===== config.mk =====
export PLATFORM = asap7
export DESIGN_NAME = wall_generator_flat
export DESIGN_NICKNAME = d
export VERILOG_FILES = /design/src/rtl/wall_if.sv /design/src/rtl/wall_generator.sv /design/src/flat_wrapper.sv
export SDC_FILE = /design/constraint.sdc
export NUM_CORES = 1
export LEC_CHECK = 0
export ABC_AREA = 0
export BUFFER_PORTS_ARGS = -buffer_cell BUFx2_ASAP7_75t_R
export CAP_MARGIN = 10
export CORE_MARGIN = 1.2
export CORE_UTILIZATION = 33
export CORNER = BC
export DETAILED_ROUTE_END_ITERATION = 8
export GPL_TIMING_DRIVEN = 0
export HOLD_SLACK_MARGIN = 12.0
export PLACE_DENSITY = 0.66
export SLEW_MARGIN = 10
export SYNTH_ARGS = -nofsm -noshare
export SYNTH_HDL_FRONTEND = slang
export SYNTH_SLANG_ARGS = --single-unit

===== constraint.sdc =====
# times in ps, capacitances in fF
create_clock -name clock -period 170 [get_ports clock]
set_input_delay 34 -clock clock [delete_from_list [all_inputs] [get_ports clock]]
set_output_delay 34 -clock clock [all_outputs]
set_load 1 [all_outputs]

===== src/rtl/wall_if.sv =====
// Control/status bundle for the wall generator.
// master: game controller side; slave: wall_generator side.
interface wall_if;
   logic       tick;
   logic       start;
   logic       freeze;
   logic [7:0] wall_xleft;
   logic [7:0] wall_xright;
   logic [6:0] wall_topy;
   logic [6:0] wall_bottomy;
   logic       wall_valid;
   logic       wall_passed;

   modport master (
      output tick, start, freeze,
      input  wall_xleft, wall_xright, wall_topy, wall_bottomy, wall_valid, wall_passed
   );

   modport slave (
      input  tick, start, freeze,
      output wall_xleft, wall_xright, wall_topy, wall_bottomy, wall_valid, wall_passed
   );
endinterface


===== src/rtl/wall_generator.sv =====
// Scrolling wall with a random vertical gap; respawns at the right edge after leaving on the left.
// Optional macro WALL_SPEEDUP_EN: scroll step grows by 1 every 4 walls passed, saturating at 4.
module wall_generator #(
   parameter int SCREEN_W = 160,
   parameter int WALL_W   = 10,
   parameter int GAP_H    = 40,
   parameter int GAP_MIN  = 10,
   parameter int STEP     = 1
) (
   input  logic  clock,
   input  logic  reset,
   wall_if.slave bus
);

   typedef enum logic [1:0] {
      S_IDLE    = 2'd0,
      S_RUN     = 2'd1,
      S_RESPAWN = 2'd2,
      S_HALT    = 2'd3
   } state_t;

   localparam logic [7:0] SPAWN_X  = 8'(SCREEN_W - WALL_W);
   localparam logic [7:0] XR_OFS   = 8'(WALL_W - 1);
   localparam logic [6:0] TOP_RST  = 7'(GAP_MIN) + 7'h25;
   localparam logic [6:0] GAP_OFS  = 7'(GAP_H);

   state_t     r_state;
   logic [7:0] r_lfsr;
   logic [7:0] r_xleft;
   logic [7:0] r_xright;
   logic [6:0] r_topy;
   logic [6:0] r_bottomy;
   logic       r_valid;
   logic       r_passed;

   logic       w_lfsr_fb;
   logic [7:0] w_step;
   logic [7:0] w_scroll_x;
   logic [6:0] w_spawn_topy;
   logic       w_wall_out;
   logic       w_start_ok;

   assign w_lfsr_fb    = r_lfsr[7] ^ r_lfsr[5] ^ r_lfsr[4] ^ r_lfsr[3];
   assign w_scroll_x   = (r_xleft < w_step) ? 8'd0 : r_xleft - w_step;
   assign w_spawn_topy = 7'(GAP_MIN) + {1'b0, r_lfsr[5:0]};
   assign w_wall_out   = (r_state == S_RUN) && !bus.freeze && bus.tick && (r_xleft == 8'd0);
   assign w_start_ok   = bus.start && ((r_state == S_IDLE) ||
                                       ((r_state == S_HALT) && !bus.freeze));

`ifdef WALL_SPEEDUP_EN
   logic [2:0] r_step;
   logic [1:0] r_pass_cnt;

   // Every fourth wall leaving bumps the step, capped at 4 px per tick.
   always_ff @(posedge clock) begin
      if (reset) begin
         r_step     <= 3'(STEP);
         r_pass_cnt <= 2'd0;
      end else if (w_start_ok) begin
         r_step     <= 3'(STEP);
         r_pass_cnt <= 2'd0;
      end else if (w_wall_out) begin
         r_pass_cnt <= r_pass_cnt + 2'd1;
         if ((r_pass_cnt == 2'd3) && (r_step < 3'd4))
            r_step <= r_step + 3'd1;
      end
   end

   assign w_step = {5'd0, r_step};
`else
   assign w_step = 8'(STEP);
`endif

   always_ff @(posedge clock) begin
      if (reset) begin
         r_state   <= S_IDLE;
         r_lfsr    <= 8'hA5;
         r_xleft   <= SPAWN_X;
         r_xright  <= SPAWN_X + XR_OFS;
         r_topy    <= TOP_RST;
         r_bottomy <= TOP_RST + GAP_OFS;
         r_valid   <= 1'b0;
         r_passed  <= 1'b0;
      end else begin
         r_lfsr   <= {r_lfsr[6:0], w_lfsr_fb};
         r_passed <= 1'b0;
         case (r_state)
            S_IDLE: begin
               if (bus.start) begin
                  r_state <= S_RUN;
                  r_valid <= 1'b1;
               end
            end
            S_RUN: begin
               // Freeze beats tick so a collision frame never scrolls.
               if (bus.freeze) begin
                  r_state <= S_HALT;
               end else if (bus.tick) begin
                  if (r_xleft == 8'd0) begin
                     r_state   <= S_RESPAWN;
                     r_xleft   <= SPAWN_X;
                     r_xright  <= SPAWN_X + XR_OFS;
                     r_topy    <= w_spawn_topy;
                     r_bottomy <= w_spawn_topy + GAP_OFS;
                     r_passed  <= 1'b1;
                  end else begin
                     r_xleft  <= w_scroll_x;
                     r_xright <= w_scroll_x + XR_OFS;
                  end
               end
            end
            S_RESPAWN: begin
               r_state <= bus.freeze ? S_HALT : S_RUN;
            end
            S_HALT: begin
               if (bus.start && !bus.freeze) begin
                  r_state   <= S_RUN;
                  r_xleft   <= SPAWN_X;
                  r_xright  <= SPAWN_X + XR_OFS;
                  r_topy    <= w_spawn_topy;
                  r_bottomy <= w_spawn_topy + GAP_OFS;
               end
            end
            default: r_state <= S_IDLE;
         endcase
      end
   end

   assign bus.wall_xleft   = r_xleft;
   assign bus.wall_xright  = r_xright;
   assign bus.wall_topy    = r_topy;
   assign bus.wall_bottomy = r_bottomy;
   assign bus.wall_valid   = r_valid;
   assign bus.wall_passed  = r_passed;

endmodule


===== src/flat_wrapper.sv =====
// flat-port wrapper written by rule: the top's interface ports become plain ports
module wall_generator_flat 
#(
   parameter int SCREEN_W = 160,
   parameter int WALL_W   = 10,
   parameter int GAP_H    = 40,
   parameter int GAP_MIN  = 10,
   parameter int STEP     = 1
)
  (clock, reset, bus_tick, bus_start, bus_freeze, bus_wall_xleft, bus_wall_xright, bus_wall_topy, bus_wall_bottomy, bus_wall_valid, bus_wall_passed);
  wall_if bus_i ();
  input  logic clock;
  input  logic reset;
  input wire logic [$bits(bus_i.tick)-1:0] bus_tick;
  input wire logic [$bits(bus_i.start)-1:0] bus_start;
  input wire logic [$bits(bus_i.freeze)-1:0] bus_freeze;
  output wire logic [$bits(bus_i.wall_xleft)-1:0] bus_wall_xleft;
  output wire logic [$bits(bus_i.wall_xright)-1:0] bus_wall_xright;
  output wire logic [$bits(bus_i.wall_topy)-1:0] bus_wall_topy;
  output wire logic [$bits(bus_i.wall_bottomy)-1:0] bus_wall_bottomy;
  output wire logic [$bits(bus_i.wall_valid)-1:0] bus_wall_valid;
  output wire logic [$bits(bus_i.wall_passed)-1:0] bus_wall_passed;
  assign bus_i.tick = bus_tick;
  assign bus_i.start = bus_start;
  assign bus_i.freeze = bus_freeze;
  assign bus_wall_xleft = bus_i.wall_xleft;
  assign bus_wall_xright = bus_i.wall_xright;
  assign bus_wall_topy = bus_i.wall_topy;
  assign bus_wall_bottomy = bus_i.wall_bottomy;
  assign bus_wall_valid = bus_i.wall_valid;
  assign bus_wall_passed = bus_i.wall_passed;
  wall_generator #(.SCREEN_W(SCREEN_W), .WALL_W(WALL_W), .GAP_H(GAP_H), .GAP_MIN(GAP_MIN), .STEP(STEP)) u_core (.clock(clock), .reset(reset), .bus(bus_i));
endmodule

==> results of run 1 <==
==> worst max-delay path: stages (launching register included) <==
cell	delay, ps
DFFHQNx1	52
AND5x2	28
AO32x1	27
AND3x1	23
BUFx6f	16
AO21x1	12
AO221x2	20
==> kinds of logic (layout without fill, tap and decap cells) <==
| family | Yosys count | count (layout) | synth area share [%] |
|---|---|---|---|
| AOI/OAI and AO/OA | 47 | 47 | 17.2 |
| xor gates and xnor gates | 10 | 10 | 5.70 |
| buffers and inverters | 50 | 111 | 10.1 |
| DFF | 39 | 39 | 40.4 |
| and+or+nand+nor | 79 | 79 | 26.6 |
==> state kept, by name (all words and copies together), names as in the netlist <==
| signal | count |
|---|---|
| u_core.bus.wall_xright | 8 |
| u_core.bus.wall_xleft | 8 |
| u_core.bus.wall_passed | 1 |
| u_core.r_lfsr | 8 |
| u_core.bus.wall_bottomy | 7 |
| u_core.bus.wall_topy | 4 |
| u_core.bus.wall_valid | 1 |
| u_core.r_state | 2 |
==> cell type report <==
class	instances	area, um2
clock buffers	8	1.47
well taps	66	1.92
repair buffers	54	4.32
inverters	35	1.56
plain buffers	14	1.33
multi-input cells	136	14.5
flip-flops and latches	39	11.4
fillers	438	45.3
==> worst max path at each step <==
stage | cells past startpoint | endpoint | slack, ps
floorplan | 6 | u_core.bus.wall_xright[7] | -24
global placement | 6 | u_core.bus.wall_xright[7] | -31
detailed placement | 6 | u_core.bus.wall_xright[7] | -31
CTS | 7 | u_core.bus.wall_xright[7] | -19
global route | 6 | u_core.bus.wall_xright[7] | -21
finish | 6 | u_core.bus.wall_xright[7] | -15
==> cells in the final DEF, fill, tap and decap left out, drive strengths merged, types with 2 or more instances in the layout <==
| cell type | n |
|---|---|
| AND3 | 9 |
| DFFHQN | 39 |
| AND2 | 12 |
| AO221 | 2 |
| OR2 | 7 |
| XOR2 | 3 |
| OAI21 | 4 |
| BUF | 76 |
| AOI21 | 5 |
| AO21 | 23 |
| XNOR2 | 7 |
| OA211 | 4 |
| NOR2 | 8 |
| AO32 | 2 |
| INV | 35 |
| OA21 | 6 |
| AND4 | 6 |
| NAND2 | 23 |
| OR3 | 11 |
==> per-stage QoR <==
stage | hold slack [ps] | instance area (um2)
final | 21.1 | 36.5
after global routing | 18.8 | 36.5
after detailed placement | 31.5 | 33.1
after global placement | 30.7 | 33.1
after floorplan | 30.4 | 28.6
after CTS | 20.2 | 36.3
==> power by group <==
group / leakage (uW) / switching [uW] / internal, uW
clock: 0.00136 / 127 / 236
combinational: 0.0199 / 51.2 / 54.9
sequential: 0.00576 / 8.91 / 357
total: 0.0270 / 187 / 648
==> routing by layer <==
metal  GRT usage [%]  up-vias  part of all wire, %
M1                 -      841                    -
M2              10.7     1075                   41
M3              9.43       88                   47
M4              2.03       27                  8.2
M5              1.85        0                  3.7
M6                 0        0                    0
M7                 0        -                    0
==> repair_timing <==
action                                  in CTS  in global routing
hold buffers                                 1                  0
gates cloned                                 1                  0
gates resized for setup                     10                  4
endpoints found under the setup margin      26                 27
pin swaps                                    5                  6
hold endpoints to repair                     1                  0
setup buffers                               15                  2
==> qor.txt, run 1 <==
Period minus WS final -> 185 ps
WL M3 -> 253 um
Critical Path RT -> 202 ps
area grow syn2layout -> 29.8%
R2R Path Start -> u_core.bus.wall_xleft[0]
startpoint types -> register
r2r setup slk -> -15 ps
Synth Net Count -> 230
number of global-route vias before repair -> 1,889
WL per Instance -> 1.53 um
DRC -> 0
CTS root buf -> BUFx2
Avg Cell Area, Syn -> 0.125 um2
post-place setup slack -> -31.3 ps
vias -> 2,031
largest net degree at the start of global routing -> 14
GRT Total Usage -> 4.90%
Commonest cells post-synth -> 39 x DFFHQNx1, 35 x INVx1, 23 x AO21x1
Synth area leaders -> DFFHQNx1 40%, AO21x1 7.2%, NAND2x1 6.8%
IO Port Bufs -> 35
CP Max Fanout -> 8
Finished Layout Cells -> 352
Routed M4 length -> 44 um
final cell utilization of the core -> 44.7%
critical path class -> reg -> reg
total CTS buffers -> 5
period utilization -> 109%
Routed Antenna Nets -> 0
largest area contributor in the netlist -> DFFHQNx1
Placed Cells -> 326
Peak VDD IR -> 6.18 mV
Clk pin slew, worst setup/hold paths -> 28 ps
final wirelength -> 539 um
most frequent cell after synthesis -> DFFHQNx1
Detailed Route Iter0 Violations -> 60
Core Area -> 81.8 um2
hold wc startpoint -> bus_freeze
Max Cap Violations -> 0
skew final -> 3.30 ps
post-synth top area share -> 40.4%
CTS tree -> built
Worst R2R End -> u_core.bus.wall_xright[7]
Worst R2R Path Depth -> 6
Setup TNS -> -138 ps
final hold vios -> 0
Pins Over Slew Limit -> 0
RSZ-0062 raised after global routing -> yes
Critical Path Start -> u_core.bus.wall_xleft[0]
Slew HR -> 85.5%
Mapped Area -> 28.1 um2
first-pass GRT wire length -> 862 um
worst-margin pin slew -> 46.3 ps
sequential area share after synthesis -> 40.4%
Power Density -> 22,900 nW/um2
Synth cell types -> 30
row count -> 33
Via density -> 5.77
io pins -> 37
Top FF cell, synth -> DFFHQNx1
# nets final -> 290
Final setup violation count -> 17
chip height -> 11.6 um
routability cong. -> 0.552
Worst Setup Slack, final -> -15.1 ps
Cells after Synth -> 225
synthesized flop and latch total -> 39
Clock Latency Late Sink -> 40 ps
total power -> 835 uW
fmax -> 5.40 GHz
LEAKAGE -> 0.0270 uW
worst min path class -> in -> reg
die area -> 135 um2
share of cells above drive strength 1 -> 47.2%
Synth Warn # -> 1
htree depth -> 2
Crit. End Element -> register
Die W -> 11.6 um
Initial Util -> 34.4%
Ant. Diodes -> 0
DRT Pass-1 Iters -> 3
Worst EP arrival -> 217 ps
ys async rst share -> 0%
Clock Path Buffers -> 2
Hold Path End -> u_core.r_state[1]
clk sinks -> 39
DRT M2 WL -> 220 um
failing checks -> setup timing
HPWL after DPL -> 381 um
status -> finished with violations
total grt overflow -> 0
Worst Hold Path Cells -> 4
No activity file was read; power rests on OpenSTA's default activity.
==> run 2, diff against run 1 <==
Settings changed: ABC_AREA 0 to 1.
==> qor.txt, run 2 <==
Avg Cell Area, Syn -> 0.124 um2 (-1.1%)
Clk pin slew, worst setup/hold paths -> 33 ps (+4 ps)
most common cell after layout, fill and taps aside -> BUFx2
Mapped Area -> 29.3 um2 (+4.2%)
Core Area -> 85.8 um2 (+4.8%)
Crit. End Element -> register
Routed Antenna Nets -> 0 (unchanged)
most frequent cell after synthesis -> INVx1
period utilization -> 109% (about the same)
skew final -> 4.10 ps (+0.797 ps)
R2R Path Start -> u_core.bus.wall_xleft[0]
synthesized flop and latch total -> 39 (unchanged)
Setup TNS -> -239 ps (-102 ps)
GRT Total Usage -> 4.84% (-0.060 points)
worst min path class -> in -> reg
total power -> 731 uW (-13%)
Worst Setup Slack, final -> -14.9 ps (+0.175 ps)
Initial Util -> 34.2% (-0.21 points)
# fillers -> 459 (+4.8%)
WL per Instance -> 1.49 um (-2.8%)
Critical Path RT -> 205 ps (+2 ps)
Post-DP Area -> 34.2 um2 (+3.2%)
Via density -> 5.52 (-4.3%)
critical path class -> reg -> reg
# nets final -> 311 (+7.2%)
row count -> 34 (+3.0%)
largest area contributor in the netlist -> DFFHQNx1
Top FF cell, synth -> DFFHQNx1
Clock Path Buffers -> 2 (unchanged)
LEAKAGE -> 0.0285 uW (+5.5%)
Worst EP arrival -> 220 ps (+2 ps)
total grt overflow -> 0 (unchanged)
chip height -> 11.8 um (+1.7%)
routability cong. -> 0.519 (-5.9%)
Synth area leaders -> DFFHQNx1 39%, NAND2x1 7.8%, NOR2x1 7.2%
worst-margin pin slew -> 43.2 ps (-3.03 ps)
DRC -> 0 (unchanged)
IO Port Bufs -> 35 (unchanged)
Synth Net Count -> 242 (+5.2%)
Critical Path Start -> u_core.bus.wall_xleft[0]
htree depth -> 2 (unchanged)
CTS tree -> built
CTS root buf -> BUFx2
area grow syn2layout -> 30.8%
final hold slack -> 14.7 ps (-6.43 ps)
Synth Warn # -> 1 (unchanged)
DRT Pass-1 Iters -> 3 (unchanged)
Synth cell types -> 29 (-3.3%)
Ant. Diodes -> 0 (unchanged)
clk sinks -> 39 (unchanged)
CP Max Fanout -> 6 (-2)
RSZ-0062 raised after global routing -> yes
Peak VDD IR -> 4.60 mV (-26%)
total CTS buffers -> 5 (unchanged)
Final setup violation count -> 27 (+10)
number of global-route vias before repair -> 1,932 (+2.3%)
Commonest cells post-synth -> 42 x INVx1, 39 x DFFHQNx1, 26 x NAND2x1
final wirelength -> 558 um (+3.5%)
hold wc startpoint -> bus_start
post-synth top area share -> 38.8% (-1.6 points)
failing checks -> setup timing
final hold vios -> 0 (unchanged)
share of cells above drive strength 1 -> 43.0% (-4.2 points)
io pins -> 37 (unchanged)
ys async rst share -> 0% (unchanged)
Power Density -> 19,100 nW/um2 (-17%)
vias -> 2,070 (+1.9%)
Cells after Synth -> 237 (+5.3%)
Period minus WS final -> 185 ps (-0.175 ps)
largest net degree at the start of global routing -> 15 (+1)
most frequent cells in the layout -> 46 x BUFx2, 39 x INVx1, 37 x DFFHQNx1
sequential area share after synthesis -> 38.8% (-1.6 points)
post-route cell area -> 38.3 um2 (+5.0%)
Slew HR -> 86.5% (+0.95 points)
Detailed Route Iter0 Violations -> 32 (-47%)
status -> finished with violations
Clock Latency Late Sink -> 41 ps (about the same)
Die W -> 11.8 um (+1.7%)
Max Cap Violations -> 0 (unchanged)
startpoint types -> register
HPWL after DPL -> 413 um (+8.4%)
Pins Over Slew Limit -> 0 (unchanged)
first-pass GRT wire length -> 862 um (unchanged)
fmax -> 5.41 GHz (about the same)
die area -> 140 um2 (+3.3%)
run 2: cell types whose count changed after synthesis, moves of 5 or more:
cell and change:
NOR2x1 +16, AND2x2 -7, BUFx2 -6, AOI21x1 +6, OR3x1 -8, INVx1 +7, XNOR2x2 -6, AND3x1 -5
OA21x2 +8
run 2: worst max-delay path: stages, from the launching register on:
cell and delay (ps):
DFFHQNx2 52, NAND2x1 17, NOR2x1 16, NAND2x2 17, NAND2x2 11, NAND2x2 15, BUFx6f 17, OA21x2 16
OA21x2 15
run 2: what timing repair did:
| action | 4_1_cts | 5_1_grt |
|---|---|---|
| endpoints found under the setup margin | 27 | 29 |
| pin swaps | 9 | 6 |
| hold buffers | 1 | 0 |
| setup buffers | 14 | 11 |
| endpoints found under the hold margin | 1 | 0 |
| resized for setup | 10 | 14 |
| cloned | 0 | 1 |
run 2: report_power, final:
part / switching, uW / internal [uW]
Clock: 137 / 54.9
Sequential: 16.2 / 366
Combinational: 70.8 / 85.6
Total: 224 / 507
run 2: cell type report:
type                       count  area (um2)  share of cell area (%)
buffer                        12        1.43                    3.73
clock buffer                   5       0.365                   0.951
clock inverter                 3       0.496                    1.29
inverter                      45        2.16                    5.63
multi-input combinational    141        15.0                    39.1
sequential                    39        11.4                    29.7
tap                           68        1.98                    5.17
timing repair buffer          62        5.53                    14.4
run 2: routing by layer:
layer / vias up / GRT usage [%] / wire [um]
M1: 872 / - / -
M2: 1101 / 10.8 / 238
M3: 75 / 8.91 / 250
M4: 22 / 2.31 / 50
M5: 0 / 1.70 / 19
M6: 0 / 0 / 0
M7: - / 0 / 0
run 2: kinds of logic after synthesis:
kind of cell    synth area share [%]
xor+xnor                        3.83
compound gates                  20.0
flops                           38.8
buf+inv                         11.5
simple gates                    25.9
run 2: stage by stage:
stage	worst slack, ps	utilization, %	std cells
final	-14.9	44.7	375
after global routing	-19.8	44.7	375
after CTS	-14.6	42.8	363
after detailed placement	-30.3	39.8	340
after global placement	-29.9	39.8	340
after floorplan	-17.0	-	237
run 2: final timing paths:
check	end	slack, ps	depth (start not counted)
max	u_core.bus.wall_topy[4]	-15	8
min reg2reg	u_core.r_lfsr[7]	28	1
min	u_core.r_state[1]	15	3
max reg2reg	u_core.bus.wall_topy[4]	-15	8
